`src/rtl/store_result.sv`:
```
// ---------------------------------------------------------------------------
// store_result
//   Drains I_len words from the result RAM and writes them to DDR at
//   I_base_addr over an AXI write master (AW/W/B). The job is split into
//   bursts of at most C_MAX_BURST beats, with one burst outstanding at a time.
//   Sits between the main-process output buffer and the AXI interconnect.
//
//   RAM words are read ahead into a 2-entry skid FIFO so that W can stream
//   at one beat per cycle while absorbing wready stalls without overflow.
//
// Ports
//   I_clk, I_rst          clock, synchronous active-high reset
//   I_ap_start/O_ap_done  level start (rising edge launches a job) / done
//   I_base_addr, I_len    DDR byte address of word 0, number of words
//   O_braddr/O_brd        RAM read address / enable (data 1 cycle later)
//   I_brdata              RAM read data
//   O_maxi_aw*, _w*, _b*  AXI write address, data and response channels
//   O_err                 sticky bad-response flag
//
// Build option
//   STORE_BRESP_CHECK_EN  when defined, a non-OKAY bresp sets O_err (sticky
//                         until reset or the next start edge); otherwise
//                         I_maxi_bresp is ignored and O_err is tied low.
// ---------------------------------------------------------------------------
module store_result #(
  parameter int C_M_AXI_LEN_WIDTH  = 32,
  parameter int C_M_AXI_ADDR_WIDTH = 32,
  parameter int C_M_AXI_DATA_WIDTH = 128,
  parameter int C_RAM_ADDR_WIDTH   = 10,
  parameter int C_RAM_DATA_WIDTH   = 128,
  parameter int C_MAX_BURST        = 16
) (
  input  logic                          I_clk,
  input  logic                          I_rst,
  input  logic                          I_ap_start,
  output logic                          O_ap_done,
  input  logic [C_M_AXI_ADDR_WIDTH-1:0] I_base_addr,
  input  logic [C_RAM_ADDR_WIDTH-1:0]   I_len,
  output logic [C_RAM_ADDR_WIDTH-1:0]   O_braddr,
  output logic                          O_brd,
  input  logic [C_RAM_DATA_WIDTH-1:0]   I_brdata,
  output logic                          O_maxi_awvalid,
  input  logic                          I_maxi_awready,
  output logic [C_M_AXI_ADDR_WIDTH-1:0] O_maxi_awaddr,
  output logic [C_M_AXI_LEN_WIDTH-1:0]  O_maxi_awlen,
  output logic                          O_maxi_wvalid,
  input  logic                          I_maxi_wready,
  output logic [C_M_AXI_DATA_WIDTH-1:0] O_maxi_wdata,
  output logic                          O_maxi_wlast,
  input  logic                          I_maxi_bvalid,
  output logic                          O_maxi_bready,
  input  logic [1:0]                    I_maxi_bresp,
  output logic                          O_err
);

  localparam int BYTES = C_M_AXI_DATA_WIDTH / 8;
  localparam int BW    = $clog2(C_MAX_BURST + 1);

  typedef enum logic [2:0] {S_IDLE, S_AW, S_W, S_B, S_DONE} state_t;

  state_t                          state;
  logic                            start_d;
  logic                            start_edge;
  logic [C_M_AXI_ADDR_WIDTH-1:0]   cur_addr;
  logic [C_RAM_ADDR_WIDTH-1:0]     remaining;   // words not yet assigned to a burst
  logic [C_RAM_ADDR_WIDTH-1:0]     rd_addr;
  logic [BW-1:0]                   burst_len;   // beats in the current burst
  logic [BW-1:0]                   rd_left;     // RAM reads still to issue for this burst
  logic [BW-1:0]                   w_left;      // W beats still to send for this burst
  logic                            awvalid_r;
  logic                            bready_r;
  logic                            done_r;

  // Skid FIFO between the RAM and the W channel
  logic [C_RAM_DATA_WIDTH-1:0]     fifo_mem [2];
  logic                            wr_ptr;
  logic                            rd_ptr;
  logic [1:0]                      fifo_cnt;
  logic                            rd_pend;     // a RAM read issued last cycle
  logic [2:0]                      occ_eff;
  logic                            wvalid;
  logic                            w_fire;
  logic                            brd;

  function automatic logic [BW-1:0] burst_of(input logic [C_RAM_ADDR_WIDTH-1:0] n);
    if (32'(n) > 32'(C_MAX_BURST)) burst_of = BW'(C_MAX_BURST);
    else                           burst_of = BW'(n);
  endfunction

  assign start_edge = I_ap_start & ~start_d;
  assign wvalid     = (state == S_W) && (fifo_cnt != 2'd0);
  assign w_fire     = wvalid & I_maxi_wready;

  // Read-ahead: occupancy counts the entry leaving this cycle as already
  // gone, which is what lets the pipeline sustain one beat per cycle.
  always_comb begin
    // NOTE: every variable written here gets a default first, so no path
    // leaves it unassigned and no latch is inferred.
    occ_eff = 3'(fifo_cnt) + 3'(rd_pend) - 3'(w_fire);
    brd     = 1'b0;
    if ((state == S_AW || state == S_W) && rd_left != '0 && occ_eff < 3'd2)
      brd = 1'b1;
  end

  // NOTE: the FIFO storage is not reset; it is only observable through
  // O_maxi_wdata, which is forced to zero whenever the FIFO is empty.
  always_ff @(posedge I_clk) begin
    if (rd_pend) fifo_mem[wr_ptr] <= I_brdata;
  end

  always_ff @(posedge I_clk) begin
    if (I_rst) begin
      rd_pend  <= 1'b0;
      wr_ptr   <= 1'b0;
      rd_ptr   <= 1'b0;
      fifo_cnt <= 2'd0;
    end else begin
      rd_pend  <= brd;
      if (rd_pend) wr_ptr <= ~wr_ptr;
      if (w_fire)  rd_ptr <= ~rd_ptr;
      fifo_cnt <= fifo_cnt + 2'(rd_pend) - 2'(w_fire);
    end
  end

  // Job control FSM
  always_ff @(posedge I_clk) begin
    // NOTE: sequential state uses non-blocking assignments only, so every
    // right-hand side here sees the values from before this clock edge.
    if (I_rst) begin
      state     <= S_IDLE;
      start_d   <= 1'b0;
      cur_addr  <= '0;
      remaining <= '0;
      rd_addr   <= '0;
      burst_len <= '0;
      rd_left   <= '0;
      w_left    <= '0;
      awvalid_r <= 1'b0;
      bready_r  <= 1'b0;
      done_r    <= 1'b0;
    end else begin
      start_d <= I_ap_start;

      if (brd) begin
        rd_addr <= rd_addr + C_RAM_ADDR_WIDTH'(1);
        rd_left <= rd_left - BW'(1);
      end

      unique case (state)
        S_IDLE: begin
          if (start_edge) begin
            cur_addr  <= I_base_addr;
            remaining <= I_len;
            rd_addr   <= '0;
            if (I_len == '0) begin
              state  <= S_DONE;
              done_r <= 1'b1;
            end else begin
              state     <= S_AW;
              awvalid_r <= 1'b1;
              burst_len <= burst_of(I_len);
              rd_left   <= burst_of(I_len);
              w_left    <= burst_of(I_len);
            end
          end
        end

        S_AW: begin
          if (I_maxi_awready) begin
            awvalid_r <= 1'b0;
            remaining <= remaining - C_RAM_ADDR_WIDTH'(burst_len);
            state     <= S_W;
          end
        end

        S_W: begin
          if (w_fire) begin
            w_left <= w_left - BW'(1);
            if (w_left == BW'(1)) begin
              state    <= S_B;
              bready_r <= 1'b1;
            end
          end
        end

        S_B: begin
          if (bready_r && I_maxi_bvalid) begin
            bready_r <= 1'b0;
            if (remaining == '0) begin
              state  <= S_DONE;
              done_r <= 1'b1;
            end else begin
              // Byte address wraps naturally at the address width
              cur_addr  <= cur_addr + C_M_AXI_ADDR_WIDTH'(burst_len) * C_M_AXI_ADDR_WIDTH'(BYTES);
              state     <= S_AW;
              awvalid_r <= 1'b1;
              burst_len <= burst_of(remaining);
              rd_left   <= burst_of(remaining);
              w_left    <= burst_of(remaining);
            end
          end
        end

        S_DONE: begin
          if (!I_ap_start) begin
            state  <= S_IDLE;
            done_r <= 1'b0;
          end
        end

        default: state <= S_IDLE;
      endcase
    end
  end

`ifdef STORE_BRESP_CHECK_EN
  logic err_r;

  always_ff @(posedge I_clk) begin
    if (I_rst)
      err_r <= 1'b0;
    else if (state == S_IDLE && start_edge)
      err_r <= 1'b0;
    else if (state == S_B && bready_r && I_maxi_bvalid && I_maxi_bresp != 2'b00)
      err_r <= 1'b1;
  end

  assign O_err = err_r;
`else
  logic unused_bresp;
  assign unused_bresp = ^I_maxi_bresp;
  assign O_err        = 1'b0;
`endif

  assign O_ap_done      = done_r;
  assign O_braddr       = rd_addr;
  assign O_brd          = brd;
  assign O_maxi_awvalid = awvalid_r;
  assign O_maxi_awaddr  = cur_addr;
  assign O_maxi_awlen   = C_M_AXI_LEN_WIDTH'(burst_len);
  assign O_maxi_wvalid  = wvalid;
  assign O_maxi_wdata   = wvalid ? fifo_mem[rd_ptr] : '0;
  assign O_maxi_wlast   = wvalid && (w_left == BW'(1));
  assign O_maxi_bready  = bready_r;

endmodule

```
`config.mk`:
```
export PLATFORM = ihp-sg13g2
export DESIGN_NAME = store_result
export DESIGN_NICKNAME = d
export VERILOG_FILES = /design/src/rtl/store_result.sv
export SDC_FILE = /design/constraint.sdc
export NUM_CORES = 1
export LEC_CHECK = 0
export BUFFER_PORTS_ARGS = -buffer_cell sg13g2_buf_2
export CAP_MARGIN = 0
export CELL_PAD_IN_SITES_DETAIL_PLACEMENT = 0
export CELL_PAD_IN_SITES_GLOBAL_PLACEMENT = 2
export CORE_MARGIN = 18
export CORE_UTILIZATION = 34
export DETAILED_ROUTE_END_ITERATION = 16
export GPL_TIMING_DRIVEN = 0
export PLACE_DENSITY = 0.8
export SETUP_SLACK_MARGIN = 0.1
export SLEW_MARGIN = 20
export SYNTH_ARGS = -nofsm -noshare
export SYNTH_HDL_FRONTEND = slang
export SYNTH_SLANG_ARGS = --single-unit
```
`constraint.sdc`:
```
create_clock -name I_clk -period 1.36 [get_ports I_clk]
set_input_delay 0.136 -clock I_clk [delete_from_list [all_inputs] [get_ports I_clk]]
set_output_delay 0.136 -clock I_clk [all_outputs]
set_load 0.01 [all_outputs]
```
Yosys cells after proc, flatten, opt, wreduce, memory -nomap -nowiden
Memories as Yosys holds them, arrays and structs flattened. A register that Yosys moved wholly into a read port is not among the register bits.
Index checks and enable logic that the tools add are counted.
{ "word_totals": {"reg_bits": 79, "ramBits": 256, "inputBits": 178, "output_inout_bits": 209, "wordCells": 129, "n_memories": 1} }
{ "op_classes": {"add_sub_neg": 9, "magnitude_cmp": 3, "eq_ne": 15, "muxes": 56, "bitwise": 5, "reduce_logical": 25} }
{ "mem_list": {"columns": ["memory", "depth", "word_bits", "read_ports", "rd_ports_with_merged_regs", "write_ports", "line_no", "text"], "rows": [
  ["fifo_mem", 2, 128, 1, 1, 1, "75", "logic [C_RAM_DATA_WIDTH-1:0] fifo_mem [2];"]
]} }
{ "op_table": {"columns": ["operator", "n"], "rows": [
  ["128-bit two-way mux", 1],
  ["32-bit two-way mux", 3],
  ["32-bit case mux with 2 select lines", 1],
  ["5-bit two-way mux", 12],
  ["10-bit two-way mux", 5],
  ["32-bit by 9-bit adder with 32-bit output", 1],
  ["3-bit two-way mux", 8],
  ["6-bit AND reduction", 4],
  ["10-bit by 5-bit > comparator with 1-bit output (second input constant)", 2],
  ["10-bit zero test", 2],
  ["10-bit case mux with 2 select lines", 1],
  ["5-bit case mux with 2 select lines", 2],
  ["1-bit two-way mux", 18],
  ["2-bit != test (second input constant)", 9],
  ["3-bit case mux with 5 select lines", 1],
  ["5-bit case mux with 3 select lines", 1],
  ["10-bit by 1-bit adder with 10-bit output (second input constant)", 1],
  ["10-bit by 5-bit subtractor with 10-bit output", 1],
  ["5-bit by 1-bit subtractor with 5-bit output (second input constant)", 2],
  ["3-bit nonzero test", 3],
  ["4-bit AND reduction", 2],
  ["2-bit nonzero test", 4],
  ["3-bit by 2-bit equality test with 1-bit output (second input constant)", 2],
  ["1-bit case mux with 3 select lines", 2],
  ["other kinds (18)", 25]
]} }

Longest topological paths before layout
{ "depth": {"depth_word": 11, "ltp_mapped": 12, "ltp_nobuf": 7} }

Worst setup path after synthesis
OpenSTA, ideal clock, no wires.
{ "synth_timing": {"path_kind": "reg-to-reg", "from": "register state[2]", "to": "register rd_left[2]", "setup_ps": 128, "arrival_time_ps": 1322, "required_ps": 1232, "slack_ps": -90, "stages_incl_launch_ff": 12, "path_buffers": 4, "period_less_slack_ps": 1450, "cell_sequence": "dfrbpq_1 > buf_4 > nand2b_2 > buf_4 > or4_1 > buf_4 > a21o_1 > a21oi_2 > buf_8 > and3_1 > mux2_1 > o21ai_1"} }
{ "synth_via": {"elab_chain_cells": 11, "word_cells_on_any_way": 18, "classes_between": "add/sub (1); order compare (1); eq/ne (3); mux (7); bitwise (1); reduce/logical (5)"} }
{ "synth_lines": {"columns": ["item", "line_no", "text"], "rows": [
  ["start, declared", "61", "state_t state;"],
  ["start signal, assigned", "130", "state <= S_IDLE;"],
  ["start signal, assigned", "156", "state <= S_DONE;"],
  ["start signal, assigned", "159", "state <= S_AW;"],
  ["3-bit by 2-bit equality test with 1-bit output", "91, 101", null],
  ["1-bit logical AND", "91", "assign wvalid = (state == S_W) && (fifo_cnt != 2'd0);"],
  ["1-bit AND", "92", "assign w_fire = wvalid & I_maxi_wready;"],
  ["3-bit by 1-bit subtractor with 3-bit output", "99", "occ_eff = 3'(fifo_cnt) + 3'(rd_pend) - 3'(w_fire);"],
  ["3-bit by 2-bit < comparator with 1-bit output", "101", "if ((state == S_AW || state == S_W) && rd_left != '0 && occ_eff < 3'd2)"],
  ["1-bit logical AND (*)", "101", null],
  ["1-bit two-way mux (*)", "101", null],
  ["via O_brd", "40", "output logic O_brd,"],
  ["5-bit two-way mux (*)", "144", "if (brd) begin"],
  ["5-bit two-way mux (on tied branches)", "189, 155", null],
  ["5-bit two-way mux (on tied branches)", "187, 151", null],
  ["5-bit case mux with 2 select lines (*)", "149", "unique case (state)"],
  ["end signal, assigned", "146", "rd_left <= rd_left - BW'(1);"],
  ["end signal, assigned", "162", "rd_left <= burst_of(I_len);"],
  ["end signal, assigned", "198", "rd_left <= burst_of(remaining);"],
  ["end, declared", "68", "logic [BW-1:0] rd_left;"]
]} }
Mark *: on every way through the listed nets, which the timed path passes. The rest lies on a longest branch.
A chain may end at the register's enable or synchronous reset.

Final worst setup path
{ "layout_timing": {"from": "register state[0]", "to": "output port O_maxi_wdata[111]"} }
{ "layout_via": {"elab_chain_cells": 3} }
{ "layout_lines": {"columns": ["item", "line_no", "text"], "rows": [
  ["3-bit by 2-bit equality test with 1-bit output", "91", null],
  ["1-bit logical AND", "91", null],
  ["128-bit two-way mux", "242", "assign O_maxi_wdata = wvalid ? fifo_mem[rd_ptr] : '0;"],
  ["end, declared", "48", "output logic [C_M_AXI_DATA_WIDTH-1:0] O_maxi_wdata,"]
]} }
No other way between the ends.

==> flow_metrics.py <==
metrics = {
    "run_status": {
        "status": "finished with violations",
        "violations": "setup timing",
    },
    "drt": {
        "drc_errors": 0,
        "ant_nets": 0,
        "firstDrtPassIters": 4,
        "dr.first_iter.drc_count": 668,
        "wl_um": 84800,
        "wl_per_cell_um": 31.1,
        "vias": 14800,
        "vias_per_cell": 5.42,
    },
    "critical_path": {
        "start_kind": "flop",
        "cp.arrival_ps": 1680,
        "crit_top_cell": "buf_16",
        "slowest_delay_ps": 170,
        "required_ps": 1220,
        "worst-path-max-fanout": 8,
        "crit_path_end_kind": "primary output",
        "cpMaxStageDelayCell": "dfrbpq_1",
        "crit_type": "flop to primary output",
        "crit_chain": "buf_2 -> buf_8 -> buf_16 -> buf_16 -> buf_16 -> nor2_2 -> nand2b_1 -> buf_8 -> buf_16 -> buf_16 -> buf_2 -> buf_16 -> buf_4 -> nor2_1 -> buf_2",
    },
    "placement": {
        "port_buffers": 353,
        "place_hpwl_um": 66900,
        "place.gp.congestion": 0.537,
        "placed_cells": 2577,
    },
    "final_layout": {
        "area_delta_synth_final_pct": 42.1,
        "regArea_um2": 16500,
        "drive_above_1_share": 0.285,
        "nets": 2899,
        "antenna_cells": 0,
        "final_cells": 2725,
        "utilization": 0.490,
        "fill_cells": 5345,
        "multiInputGateArea_um2": 13800,
    },
    "yosys": {
        "ys_warn_count": 1,
        "synth.cells.most_frequent": "336 x dfrbpq_1, 266 x mux2_1, 203 x nor2_1",
        "yosys.area.top_type": "dfrbpq_1",
        "synth_top_area_share": 0.517,
        "netlist_top_cells_area": "dfrbpq_1 52%, mux2_1 15%, a21oi_1 5.4%",
        "yosysMostFrequentCell": "dfrbpq_1",
        "synth_cells": 1755,
        "synthFlopType": "dfrbpq_1",
        "synth-seq-cells": 336,
        "synth.avg_cell_area_um2": 18.1,
        "synth-seq-area-share": 0.517,
        "ys_types": 38,
        "syn_area_um2": 31800,
    },
    "power_and_ir_drop": {
        "p_leak_nw": 3280,
        "p_per_area_nw_per_um2": 852,
        "finalPower_mw": 38.5,
        "ir_worst_vdd_v": 0.0134,
    },
    "sta": {
        "fin_crit_sh": 1.33,
        "fmax_ghz": 0.552,
        "setup_viol": 202,
        "drv_fanout": 0,
        "hold_viol": 0,
        "setup_ws_ps": -451,
        "tns_ps": -65280,
        "relSlewSlack": 0.884,
        "skew_ps": 9.35,
        "rsz0062_at_grt": "true",
        "layout_min_cycle_time_ps": 1810,
        "maxSlewViolCount": 0,
        "tightest_slew_ps": 291,
    },
    "global_routing": {
        "grt_pass1_vias": 15900,
        "grt_max_degree": 11,
        "grt_first_pass_wirelength_um": 123000,
        "grt_usage": 0.0920,
        "overflow": 0,
        "antenna_found_initial": 0,
    },
    "cts": {
        "path_clk_slew_ps": 30,
        "cts_sinks": 336,
        "cts_root_buffer": "buf_16",
        "htree_levels": 3,
        "cts_tree": "built",
        "clock_latency_ps": 280,
        "clockBufferDepth": 3,
        "cts_buffers": 51,
    },
    "worst_hold_path": {
        "hold_path.class": "input pin to flop",
    },
    "die": {
        "fp.dieH_um": 342,
        "start_util": 0.345,
        "row_count": 80,
        "ios": 387,
        "core-area_um2": 92300,
        "die_w_um": 342,
        "taps": 0,
        "die_area_um2": 117000,
    },
    "flow_run": {
        "max-cap-violations": 0,
    },
}
cell families (layout without fill, tap and decap cells):
logic type / Yosys count / in the layout / share of synthesized area
XOR/XNOR: 25 / 25 / 0.0114
other: 2 / 364 / 0.000456
flip-flops: 336 / 336 / 0.517
multiplexers: 266 / 266 / 0.152
AO/OA/AOI/OAI: 309 / 309 / 0.0963
buffers and inverters: 240 / 848 / 0.0659
AND/OR/NAND/NOR: 577 / 577 / 0.157
layout by cell type (no fill, tap or decap), types with 11 or more instances in the layout:
master / synthesis / final
a21o_1: 16 / 16
a21oi_1: 188 / 174
a21oi_2: 4 / 18
a221oi_1: 27 / 27
a22oi_1: 19 / 19
and2_1: 29 / 29
buf_1: 152 / 179
buf_16: 1 / 100
buf_2: 28 / 410
buf_4: 17 / 36
buf_8: 12 / 75
dfrbpq_1: 336 / 333
dlygate4sd3_1: 0 / 18
inv_1: 30 / 30
mux2_1: 266 / 266
nand2_1: 53 / 47
nand2b_1: 12 / 12
nand3_1: 27 / 27
nand4_1: 16 / 16
nor2_1: 203 / 91
nor2_2: 1 / 113
nor2b_1: 145 / 144
nor3_1: 26 / 22
nor4_1: 12 / 11
o21ai_1: 55 / 55
or2_1: 17 / 17
tiehi: 1 / 336
tielo: 1 / 28
xnor2_1: 14 / 14
xor2_1: 11 / 11
what timing repair did:
item,4_1_cts,5_1_grt
endpoints found under the setup margin,411,400
hold buffers,17,1
resized for setup,396,100
hold endpoints to repair,23,1
pin swaps,76,54
setup buffers,54,17
sequential cells by signal, indices dropped and copies added, names as in the netlist, 2 cells and up, named ones only:
signal and flops:
O_maxi_awaddr 32, burst_len 5, fifo_cnt 2, remaining 10
rd_left 5, fifo_mem 256, w_left 5, state 3
O_braddr 10
per-layer routing:
metal   global-route usage  routed length (um)
Metal2               0.221               44800
Metal5                   0                   0
Metal4             0.00145                1340
Metal3               0.152               38600
worst max-delay path: cells and delay by family (launching register included):
family	cells	cell delay, ps
AND/OR/NAND/NOR	3	220
flip-flops	1	170
buffers and inverters	12	1000
report_power, final:
part           internal [mW]  switching [mW]  total, mW
sequential              18.2            1.08       19.3
combinational           5.82            4.21       10.0
clock                   6.09            3.12       9.21
worst paths after layout:
kind / end / slack (ps) / cells past startpoint / startpoint
worst min-delay path: O_maxi_awaddr[2]$_SDFFE_PP0P_ / 50 / 3 / I_base_addr[2]
worst max register to register: O_braddr[9]$_SDFF_PP0_ / -410 / 15 / state[0]$_SDFFE_PP0P_
worst max-delay path: O_maxi_wdata[111] / -450 / 15 / state[0]$_SDFFE_PP0P_
worst min register to register: O_maxi_awaddr[3]$_SDFFE_PP0P_ / 300 / 2 / O_maxi_awaddr[3]$_SDFFE_PP0P_
layout make-up:
cell class | count | area share
buffer | 210 | 0.0605
multi-input combinational | 1177 | 0.305
inverter | 30 | 0.00361
sequential | 336 | 0.364
tie | 364 | 0.0584
clock buffer | 57 | 0.0572
timing repair buffer | 551 | 0.151
through the flow:
step	setup slack (ps)	instance area, um2	hold slack [ps]
4_1_cts	-451	44300	0.119
6_report	-451	45200	50.0
2_1_floorplan	-86.7	34500	226
3_5_place_dp	-1070	38500	291
3_3_place_gp	-368	37700	283
5_1_grt	-579	45200	5.03
No activity file was read; power rests on OpenSTA's default activity.
